`src/rtl/deserializer_pkg.sv`:
```
`default_nettype none
// ============================================================================
// Module  : deserializer_pkg
// Purpose : Packet word layout, output-handshake state type and shared sizes
//           used by the serializer/deserializer pair.
// Revision: 1.0  initial release
// ============================================================================
package deserializer_pkg;

    typedef struct packed {
        logic [7:0] field3;
        logic [7:0] field2;
        logic [7:0] field1;
        logic [7:0] field0;
    } packet_t;

    localparam int PACKET_BITS = $bits(packet_t);

    typedef enum logic [0:0] {
        OUT_IDLE = 1'b0,
        OUT_REQ  = 1'b1
    } out_state_t;

endpackage : deserializer_pkg
`default_nettype wire

```
`src/rtl/bus.sv`:
```
`default_nettype none
// ============================================================================
// Module  : bus
// Purpose : req/ack word-transfer interface between neighbouring stages.
// Revision: 1.0  initial release
// ============================================================================
interface bus;
    import deserializer_pkg::*;

    logic    req;
    logic    ack;
    packet_t data;

    modport requester    (output req, input ack, output data);
    modport acknowledger (input req, output ack, input data);
endinterface : bus
`default_nettype wire

```
`src/rtl/deserializer_shift_counter.sv`:
```
`default_nettype none
// ============================================================================
// Module  : deser_shift_counter
// Purpose : LSB-first shift register, bit counter and word-complete strobe.
//           DESER_PARITY_EN adds a trailing even-parity bit to every word.
// Revision: 1.0  initial release
// ============================================================================
module deser_shift_counter #(
    parameter int WORD_BITS = 32,
    parameter int CNT_W     = 6
) (
    input  logic                 clk,
    input  logic                 rst,
    input  logic                 i_din,
    input  logic                 i_din_en,
    output logic [WORD_BITS-1:0] o_word,
    output logic                 o_word_done,
    output logic                 o_par_ok,
    output logic                 o_busy
);
`ifdef DESER_PARITY_EN
    localparam int c_TERM = WORD_BITS + 1;
`else
    localparam int c_TERM = WORD_BITS;
`endif
    localparam logic [CNT_W-1:0] c_LAST = CNT_W'(c_TERM - 1);

    logic [CNT_W-1:0]     r_cnt;
    logic [WORD_BITS-1:0] r_shift;
    logic                 w_last;
    logic [WORD_BITS-1:0] w_shift_nxt;

    assign w_last      = (r_cnt == c_LAST);
    assign w_shift_nxt = {i_din, r_shift[WORD_BITS-1:1]};
    assign o_word_done = i_din_en && w_last;
    assign o_busy      = (r_cnt != '0);

`ifdef DESER_PARITY_EN
    logic r_par;

    // The terminal bit is parity only; the data word completed one bit earlier.
    assign o_word   = r_shift;
    assign o_par_ok = ~(r_par ^ i_din);

    always_ff @(posedge clk) begin
        if (rst) begin
            r_par <= 1'b0;
        end else if (i_din_en) begin
            r_par <= w_last ? 1'b0 : (r_par ^ i_din);
        end
    end
`else
    assign o_word   = w_shift_nxt;
    assign o_par_ok = 1'b1;
`endif

    always_ff @(posedge clk) begin
        if (rst) begin
            r_cnt   <= '0;
            r_shift <= '0;
        end else if (i_din_en) begin
            r_cnt <= w_last ? '0 : r_cnt + 1'b1;
`ifdef DESER_PARITY_EN
            if (!w_last) begin
                r_shift <= w_shift_nxt;
            end
`else
            r_shift <= w_shift_nxt;
`endif
        end
    end

endmodule : deser_shift_counter
`default_nettype wire

```
`src/rtl/deserializer.sv`:
```
`default_nettype none
// ============================================================================
// Module  : deserializer
// Purpose : Serial-to-packet converter with a one-word holding buffer and a
//           req/ack output stage. Optional feature macro: DESER_PARITY_EN.
// Revision: 1.0  initial release
// ============================================================================
module deserializer
    import deserializer_pkg::*;
#(
    parameter int WORD_BITS = PACKET_BITS,
    parameter int CNT_W     = 6
) (
    input  logic  clk,
    input  logic  rst,
    input  logic  din,
    input  logic  din_en,
    output logic  overflow,
`ifdef DESER_PARITY_EN
    output logic  parity_err,
`endif
    output logic  busy,
    bus.requester output_bus
);
    logic [WORD_BITS-1:0] w_word;
    logic                 w_word_done;
    logic                 w_par_ok;
    logic                 w_word_ok;
    logic                 w_free;

    out_state_t r_state;
    packet_t    r_hold;
    logic       r_overflow;

    deser_shift_counter #(
        .WORD_BITS (WORD_BITS),
        .CNT_W     (CNT_W)
    ) u_shift (
        .clk         (clk),
        .rst         (rst),
        .i_din       (din),
        .i_din_en    (din_en),
        .o_word      (w_word),
        .o_word_done (w_word_done),
        .o_par_ok    (w_par_ok),
        .o_busy      (busy)
    );

    assign w_word_ok = w_word_done && w_par_ok;
    // The buffer counts as free when empty or when it is handed off this cycle.
    assign w_free    = (r_state == OUT_IDLE) || output_bus.ack;

    always_ff @(posedge clk) begin
        if (rst) begin
            r_state    <= OUT_IDLE;
            r_hold     <= '0;
            r_overflow <= 1'b0;
        end else begin
            case (r_state)
                OUT_IDLE: begin
                    if (w_word_ok) begin
                        r_hold  <= w_word;
                        r_state <= OUT_REQ;
                    end
                end
                OUT_REQ: begin
                    if (output_bus.ack) begin
                        if (w_word_ok) begin
                            r_hold <= w_word;
                        end else begin
                            r_state <= OUT_IDLE;
                        end
                    end
                end
                default: r_state <= OUT_IDLE;
            endcase
            if (w_word_ok && !w_free) begin
                r_overflow <= 1'b1;
            end
        end
    end

`ifdef DESER_PARITY_EN
    logic r_parity_err;

    always_ff @(posedge clk) begin
        if (rst) begin
            r_parity_err <= 1'b0;
        end else if (w_word_done && !w_par_ok) begin
            r_parity_err <= 1'b1;
        end
    end

    assign parity_err = r_parity_err;
`endif

    assign output_bus.req  = (r_state == OUT_REQ);
    assign output_bus.data = r_hold;
    assign overflow        = r_overflow;

endmodule : deserializer
`default_nettype wire
```
`src/flat_wrapper.sv`:
```
// flat-port wrapper written by rule: the top's interface ports become plain ports
module deserializer_flat import deserializer_pkg::*;
#(
    parameter int WORD_BITS = PACKET_BITS,
    parameter int CNT_W     = 6
)
  (clk, rst, din, din_en, overflow, busy, output_bus_req, output_bus_ack, output_bus_data);
  bus output_bus_i ();
  input  logic clk;
  input  logic rst;
  input  logic din;
  input  logic din_en;
  output logic overflow;
  output logic busy;
  output wire logic [$bits(output_bus_i.req)-1:0] output_bus_req;
  input wire logic [$bits(output_bus_i.ack)-1:0] output_bus_ack;
  output wire logic [$bits(output_bus_i.data)-1:0] output_bus_data;
  assign output_bus_req = output_bus_i.req;
  assign output_bus_i.ack = output_bus_ack;
  assign output_bus_data = output_bus_i.data;
  deserializer #(.WORD_BITS(WORD_BITS), .CNT_W(CNT_W)) u_core (.clk(clk), .rst(rst), .din(din), .din_en(din_en), .overflow(overflow), .busy(busy), .output_bus(output_bus_i));
endmodule
```
`config.mk`:
```
export PLATFORM = asap7
export DESIGN_NAME = deserializer_flat
export DESIGN_NICKNAME = d
export VERILOG_FILES = /design/src/rtl/deserializer_pkg.sv /design/src/rtl/bus.sv /design/src/rtl/deserializer_shift_counter.sv /design/src/rtl/deserializer.sv /design/src/flat_wrapper.sv
export SDC_FILE = /design/constraint.sdc
export NUM_CORES = 1
export LEC_CHECK = 0
export BUFFER_PORTS_ARGS = -buffer_cell BUFx4_ASAP7_75t_R
export CORE_ASPECT_RATIO = 2
export CORE_UTILIZATION = 50
export CORNER = BC
export DETAILED_ROUTE_END_ITERATION = 7
export PLACE_DENSITY = 0.78
export SLEW_MARGIN = 10
export SYNTH_ARGS = -nofsm -noshare
export SYNTH_HDL_FRONTEND = slang
export SYNTH_SLANG_ARGS = --single-unit
export TNS_END_PERCENT = 50
```
`constraint.sdc`:
```
# times in ps, capacitances in fF
create_clock -name clk -period 240 [get_ports clk]
set_clock_uncertainty 10 [all_clocks]
set_input_delay 24 -clock clk [delete_from_list [all_inputs] [get_ports clk]]
set_output_delay 24 -clock clk [all_outputs]
set_load 5 [all_outputs]
```
Yosys cells after proc, flatten, opt, wreduce, memory -nomap -nowiden
Index checks and enable logic that the tools add are counted.
- register bits after elaboration: 72
- input port bits: 5
- output and inout bits: 35
- add/subtract/negate cells: 1
- equal/unequal tests: 2
- muxes and demuxes: 7
- bitwise gates (word level): 1
- reductions and logical operators: 5
- operators with widths (operator ; count):
    32-bit 2-to-1 mux ; 2
    32-bit one-hot mux with 2 select lines ; 1
    6-bit by 1-bit adder with 6-bit output (second input constant) ; 1
    6-bit by 5-bit equality test with 1-bit output (second input constant) ; 1
    6-bit 2-to-1 mux ; 1
    6-bit nonzero test ; 1
    1-bit logical AND ; 2
    1-bit 2-to-1 mux ; 2
    2-bit != test (second input constant) ; 1
    1-bit one-hot mux with 2 select lines ; 1
    1-bit zero test ; 1
    1-bit logical OR ; 1
    1-bit inverter ; 1

Depth between registers and ports, before layout
Gate-level depths: netlist (run 1).
- depth after elaboration: 5
- gate-level depth with buffers: 6

Modules after synthesis
A second synthesis (run 1) with hierarchy kept.
- cell total of the unflattened synthesis: 315
- area, all modules: 41.159 µm²
- modules (own cells, without submodules) (module ; instances ; cells an instance ; area each (µm²) ; sequential area each (µm²)):
    deser_shift_counter ; 1 ; 165 ; 21.491 ; 10.789
    deserializer ; 1 ; 150 ; 19.668 ; 9.914

Least setup slack after synthesis (run 1)
No wires, ideal clock.
- path kind: register to register
- start point: register u_core.u_shift.r_cnt[2]
- end point: register u_core.r_state, in the netlist u_core.output_bus.req
- setup time: 15.1 ps
- data arrival time: 156.2 ps
- path slack: 58.7 ps
- stages on the path, launching flop included: 5
- path buffers: 1
- clock period less this slack: 181.3 ps
- cells stage by stage: DFFHQNx1 -> OR5x2 -> NOR2x1 -> BUFx3 -> OA21x2
- cells in the longest elaborated chain, start to end: 5
- RTL lines (what ; line ; text):
    start, declared ; deserializer_shift_counter.sv:28 ; logic [CNT_W-1:0] r_cnt;
    start signal, assigned ; deserializer_shift_counter.sv:62 ; r_cnt <= w_last ? '0 : r_cnt + 1'b1;
    6-bit by 5-bit equality test with 1-bit output * ; deserializer_shift_counter.sv:33 ; assign w_last = (r_cnt == c_LAST);
    1-bit logical AND * ; deserializer_shift_counter.sv:35 ; assign o_word_done = i_din_en && w_last;
    1-bit 2-to-1 mux * ; deserializer.sv:61, deserializer.sv:68 ;
    1-bit 2-to-1 mux ; deserializer.sv:67 ; if (output_bus.ack) begin
    1-bit one-hot mux with 2 select lines * ; deserializer.sv:59 ; case (r_state)
    end signal, assigned ; deserializer.sv:63 ; r_state <= OUT_REQ;
    end signal, assigned ; deserializer.sv:71 ; r_state <= OUT_IDLE;
    end signal, assigned ; deserializer.sv:75 ; default: r_state <= OUT_IDLE;
    end, declared ; deserializer.sv:31 ; out_state_t r_state;
Mark *: on every way between the ends. The rest lies on a longest branch, timed or not.
A chain may end at the register's enable or synchronous reset.

Final worst setup path (run 1)
- start point: register u_core.u_shift.r_cnt[2]
- end point: register u_core.r_hold (netlist bit u_core.output_bus.data[30])
- cells in the longest elaborated chain, start to end: 5
- RTL lines (what ; line ; text):
    6-bit by 5-bit equality test with 1-bit output * ; deserializer_shift_counter.sv:33 ;
    1-bit logical AND * ; deserializer_shift_counter.sv:35 ;
    32-bit 2-to-1 mux * ; -- ;
    32-bit 2-to-1 mux ; -- ;
    32-bit one-hot mux with 2 select lines * ; -- ;
    end signal, assigned ; deserializer.sv:62 ; r_hold <= w_word;
    end signal, assigned ; deserializer.sv:69 ; r_hold <= w_word;
    end, declared ; deserializer.sv:32 ; packet_t r_hold;
Mark *: on every way between the ends. The rest lies on a longest branch, timed or not. The select of a mux whose other input is x is not followed.

==> impl_metrics.json, run 1 <==
{
  "dieWidth_um": 8.58,
  "synth_area_leaders": "DFFHQNx1 (48%), AOI221x1 (15%), OA211x2 (8.6%)",
  "clock_tree.htree_level_count": 3,
  "grt_usage_pct": 6.38,
  "hold_path_class": "input port to flop",
  "post-dp-hpwl_um": 448,
  "drtAntennaViolNets": 0,
  "maxCapViolations": 0,
  "synth_fp_nets": 304,
  "antenna_cells": 0,
  "path_delay_family": "simple AND/OR/NAND/NOR gates",
  "synth_area_per_cell_um2": 0.145,
  "timing.setup.tns_ps": 0,
  "avgRoutedWirePerCell_um": 1.43,
  "cts.sink_count": 71,
  "synthDominantCellAreaShare_pct": 47.8,
  "clock-root-buffer": "BUFx4",
  "die_height_um": 15.2,
  "reg_area_um2": 20.7,
  "final_cells": 437,
  "ys_seq_elements": 71,
  "synth_comb_area_leader": "compound AO/OA/AOI/OAI gates",
  "achievable-frequency_mhz": 4720,
  "reg2regPathDepth": 4,
  "final_core_utilization_pct": 60.6,
  "number_of_standard_cell_rows_in_the_floorplan": 48,
  "yosysSeqAreaShare_pct": 47.8,
  "initial_core_util_pct": 51.1,
  "drv_slew": 0,
  "floorplan.die_area_um2": 130,
  "drc_errors": 0,
  "layout-area-overhead-vs-synth_pct": 18.7,
  "nFillCells": 447,
  "postRouteWirelength_um": 624,
  "rsz0062_at_grt": "no",
  "report.final.setup_viol": 0,
  "finalCritPeriodShare_pct": 88.4,
  "placed_cells": 418,
  "area_of_the_multi_input_gates_um2": 18.1,
  "clk_latency_ps": 46,
  "endpoint_kind": "flop",
  "clockBufferDepth": 2,
  "timing.critical_path.fanout_max": 13,
  "critical_path.slowest_cell": "OR5x2",
  "io_pins": 40,
  "yosys.area_share.adder_pct": 0,
  "transition_at_the_pin_with_the_smallest_max_transition_slack_ps": 86.0,
  "dr_total_vias": 2495,
  "yosysWarnings": 1,
  "finish.net_count": 341,
  "period_needed_ps": 212,
  "tritoncts.num_buffers": 9,
  "post_cts_resized": 0,
  "critical_path.startpoint_type": "flop",
  "commonest_non_fill_non_tap_cells_in_the_layout": "DFFHQNx1 (71), INVx1 (53), BUFx4 (48)",
  "cp_data_arrival_time_ps": 235,
  "finalWeightedCongestion": 0.519,
  "cp_num_buf_inv": 1,
  "via_per_inst": 5.71,
  "outcome": "complete, no violations",
  "grt_start_max_net_pins": 34,
  "grt_pass1_vias": 2507,
  "most_frequent_standard_cell_in_the_layout_excluding_fill_and_tap_cells": "DFFHQNx1",
  "share_of_the_synthesized_area_in_compound_gates_ao_oa_aoi_oai_pct": 24.5,
  "initialDrtViolationCount": 45,
  "numPortBuffers": 39,
  "m4_length_um": 44,
  "synth_area_um2": 43.3,
  "ir_drop_mv": 5.54,
  "cells_along_the_critical_path": "OR5x2 -> OR3x2 -> BUFx3 -> AOI221x1",
  "timing_hold_violations_final": 0,
  "slew_headroom_pct": 73.1,
  "fraction_of_final_layout_cells_sized_beyond_drive_strength_1_pct": 41.1,
  "postSynthCellCount": 299,
  "synthesized_area_fraction_occupied_by_and_or_nand_nor_cells_pct": 16.5,
  "core_um2": 84.7,
  "slowest_delay_ps": 50,
  "crit_type": "flop to flop",
  "critical_path_cell_count": 4,
  "hold_path_depth": 3,
  "synth_top_area_cell": "DFFHQNx1",
  "grt_first_pass_wirelength_mm": 1.09,
  "tritoncts": "built",
  "leakage_nw": 31.4,
  "m2_wirelength_um": 235,
  "power_density_nw_per_um2": 18700,
  "synth.distinct_cells": 21,
  "overflow": 0,
  "worst_ep_required_time_ps": 263,
  "m3_wirelength_from_detailed_routing_um": 321,
  "firstDrtPassIters": 4,
  "synth_xor_area_share_pct": 0.741,
  "clk_pin_slew_worst_paths_ps": 17
}
area by class of cell:
class | count | area share, %
repair buffers | 50 | 9.65
inverters | 54 | 4.68
multi-input cells | 150 | 35.2
flip-flops and latches | 71 | 40.3
clock inverters | 2 | 0.284
clock buffers | 14 | 4.40
well taps | 96 | 5.45
synthesized netlist by cell type, drive strengths merged:
cell and count:
XOR2 2, BUF 24, NAND2 33, OR2 3, OR3 3, AOI21 1, NOR2 3, OA21 1
AND3 4, OA211 32, AND4 1, DFFHQN 71, AND2 33, AOI221 32, OR5 1, INV 54
OAI21 1
report_power, final:
| group | switching, mW | leakage [nW] | internal, mW |
|---|---|---|---|
| logic | 0.0339 | 17.7 | 0.0381 |
| registers | 0.0118 | 11.6 | 0.459 |
| clock network | 0.163 | 2.10 | 0.252 |
| total | 0.209 | 31.4 | 0.749 |
metal layers:
metal	GRT usage, %	vias to the layer above	share of wire (%)
M7	0	-	0
M6	0	0	0
M5	3.04	0	3.7
M4	2.63	25	7.1
M3	13.0	78	51
M2	12.5	1321	38
M1	-	1071	-
worst register-to-register path, delay by kind of cell (launching register included):
| kind | cells | stage delay (ps) |
|---|---|---|
| DFF | 1 | 47 |
| buffers and inverters | 1 | 29 |
| and+or+nand+nor | 2 | 98 |
| AOI/OAI and AO/OA | 1 | 15 |
registers in the layout, summed over array words and instances, names as in the netlist:
name and count:
u_core.output_bus.data 32, u_core.output_bus.req 1, u_core.overflow 1, u_core.u_shift.r_cnt 6, u_core.u_shift.r_shift 31
final timing paths:
kind / end / from / slack (ps)
max: u_core.output_bus.data[30] / u_core.u_shift.r_cnt[2] / 28
min: u_core.u_shift.r_shift[31] / din / 5
max reg2reg: u_core.output_bus.data[30] / u_core.u_shift.r_cnt[2] / 28
min reg2reg: u_core.overflow / u_core.overflow / 27
cell families (layout without fill, tap and decap cells):
family | Yosys count | count (layout)
AO/OA/AOI/OAI | 67 | 67
XOR/XNOR | 2 | 2
buffers and inverters | 78 | 120
flip-flops | 71 | 71
AND/OR/NAND/NOR | 81 | 81
stage by stage:
step | worst slack (ps) | cell area, um2 | power (mW) | hold slack, ps
2_1_floorplan | 58.7 | 43.3 | 0.551 | 21.2
3_3_place_gp | 35.9 | 48.7 | 0.557 | 26.6
3_5_place_dp | 34.7 | 48.7 | 0.558 | 26.6
4_1_cts | 26.9 | 51.4 | 0.962 | 4.33
5_1_grt | 20.9 | 51.4 | 0.977 | 4.05
6_report | 27.9 | 51.4 | 0.958 | 5.42
repair_timing:
item	4_1_cts	5_1_grt
setup buffers	0	0
endpoints found under the hold margin	3	0
hold buffers	3	0
(Power assumes the default switching activity.)
==> run 2, diff against run 1 <==
Settings changed: ABC_CLOCK_PERIOD_IN_PS set to 240, CTS_BUF_LIST set to BUFx8_ASAP7_75t_R.
==> run 2 against run 1 <==
  * First-iteration DRC count shrank 27%
  * Sequential power about the same
  * Total power down 3.0%
  * Critical endpoint is now u_core.output_bus.data[27]
  * Largest power group unchanged
  * Critical path type unchanged
  * Cell count is 0.46% lower
  * Core utilization down 0.29 points
==> impl_metrics.json, run 2 (synthesized netlist as in run 1, its figures left out) <==
{
  "post-cts-setup-buffer-count": 0,
  "tritoncts": "built",
  "clk_pin_slew_worst_paths_ps": 12,
  "numPortBuffers": 39,
  "hold_path_depth": 3,
  "clock-root-buffer": "BUFx8",
  "commonest_non_fill_non_tap_cells_in_the_layout": "DFFHQNx1 (71), INVx1 (53), BUFx4 (39)",
  "p_total_uw": 930,
  "worst_ep_required_time_ps": 257,
  "cts.sink_count": 71,
  "largest_register_ffs": 32,
  "maxCapViolations": 0,
  "finalInstanceArea_um2": 51.1,
  "timing_hold_violations_final": 0,
  "critical_path.reg2reg.startpoint": "u_core.u_shift.r_cnt[2]",
  "floorplan.die_area_um2": 130,
  "grt_pass1_vias": 2494,
  "dieWidth_um": 8.58,
  "leakage_nw": 31.1,
  "avgRoutedWirePerCell_um": 1.42,
  "die_height_um": 15.2,
  "grt_start_max_net_pins": 34,
  "finalWeightedCongestion": 0.519,
  "post_cts_resized": 0,
  "finish.net_count": 339,
  "reg2regPathDepth": 4,
  "drv_slew": 0,
  "achievable-frequency_mhz": 4750,
  "slew_headroom_pct": 71.6,
  "final.setup.worst_slack_ps": 29.5,
  "final_core_utilization_pct": 60.3,
  "drc_errors": 0,
  "clock_tree.htree_level_count": 3,
  "finalCritPeriodShare_pct": 87.7,
  "pre_cts_slack_ps": 34.7,
  "core_um2": 84.7,
  "tritoncts.num_buffers": 9,
  "io_pins": 40,
  "postRouteWirelength_um": 619,
  "firstDrtPassIters": 4,
  "initialDrtViolationCount": 33,
  "initial_core_util_pct": 51.1,
  "transition_at_the_pin_with_the_smallest_max_transition_slack_ps": 90.8,
  "whs_ps": 4.61,
  "timing.critical_path.fanout_max": 13,
  "min_to": "u_core.output_bus.req",
  "overflow": 0,
  "rsz0062_at_grt": "no",
  "most_frequent_standard_cell_in_the_layout_excluding_fill_and_tap_cells": "DFFHQNx1",
  "timing.setup.tns_ps": 0,
  "period_needed_ps": 211,
  "antenna_cells": 0,
  "clk_latency_ps": 40,
  "clockBufferDepth": 2,
  "final_cells": 435,
  "grt_usage_pct": 6.37,
  "setup.reg_to_reg.worst_slack_ps": 29,
  "power_density_nw_per_um2": 18200,
  "grt_first_pass_wirelength_mm": 1.09,
  "number_of_standard_cell_rows_in_the_floorplan": 48,
  "drtAntennaViolNets": 0,
  "report.final.setup_viol": 0,
  "dpl-instance-area_um2": 48.7,
  "layout-area-overhead-vs-synth_pct": 18.1,
  "critical_path.startpoint_type": "flop",
  "outcome": "complete, no violations",
  "hold_path_startpoint": "output_bus_ack",
  "crit_type": "flop to flop",
  "endpoint_kind": "flop",
  "cp_data_arrival_time_ps": 227,
  "dr_total_vias": 2470,
  "ir_drop_mv": 4.86,
  "post-dp-hpwl_um": 448,
  "worstReg2RegEnd": "u_core.output_bus.data[27]",
  "fraction_of_final_layout_cells_sized_beyond_drive_strength_1_pct": 40.7,
  "hold_path_class": "input port to flop",
  "via_per_inst": 5.68,
  "placed_cells": 418
}
==> run 2: worst max-delay path by stage <==
stage	end	slack [ps]	startpoint	depth (start not counted)
finish	u_core.output_bus.data[27]	29	u_core.u_shift.r_cnt[2]	4
global route	u_core.output_bus.data[26]	22	u_core.u_shift.r_cnt[2]	4
CTS	u_core.output_bus.data[30]	28	u_core.u_shift.r_cnt[2]	4
detailed placement	u_core.output_bus.data[26]	35	u_core.u_shift.r_cnt[2]	4
global placement	u_core.output_bus.data[27]	36	u_core.u_shift.r_cnt[2]	4
floorplan	u_core.output_bus.req	59	u_core.u_shift.r_cnt[2]	4
==> run 2: repair_timing <==
item,CTS,global route
hold buffers,1,0
setup endpoints to repair,0,0
endpoints found under the hold margin,1,0
==> run 2: critical path: stages (launching register included) <==
cell and delay [ps]:
DFFHQNx1 46, OR5x2 50, OR3x2 46, BUFx3 29, AOI221x1 14
==> run 2: final cells by class <==
cell class,count,area [um2]
fill,451,33.6
sequential,71,20.7
multi-input combinational,150,18.1
timing repair buffer,48,4.81
tap,96,2.80
inverter,54,2.41
clock buffer,11,1.92
clock inverter,5,0.379
==> run 2: layer usage <==
layer | track usage [%] | vias up | wire length (um)
M7 | 0 | - | 0
M6 | 0 | 0 | 0
M5 | 3.14 | 0 | 23
M4 | 2.51 | 26 | 40
M3 | 13.1 | 73 | 320
M2 | 12.4 | 1304 | 234
M1 | - | 1067 | -
==> run 2: power by group <==
| group | switching, mW | total (mW) | internal [mW] | leakage, nW |
|---|---|---|---|---|
| Sequential | 0.0118 | 0.474 | 0.462 | 11.6 |
| Combinational | 0.0337 | 0.0712 | 0.0375 | 17.6 |
| Clock | 0.168 | 0.385 | 0.217 | 1.94 |
| Total | 0.213 | 0.930 | 0.716 | 31.1 |
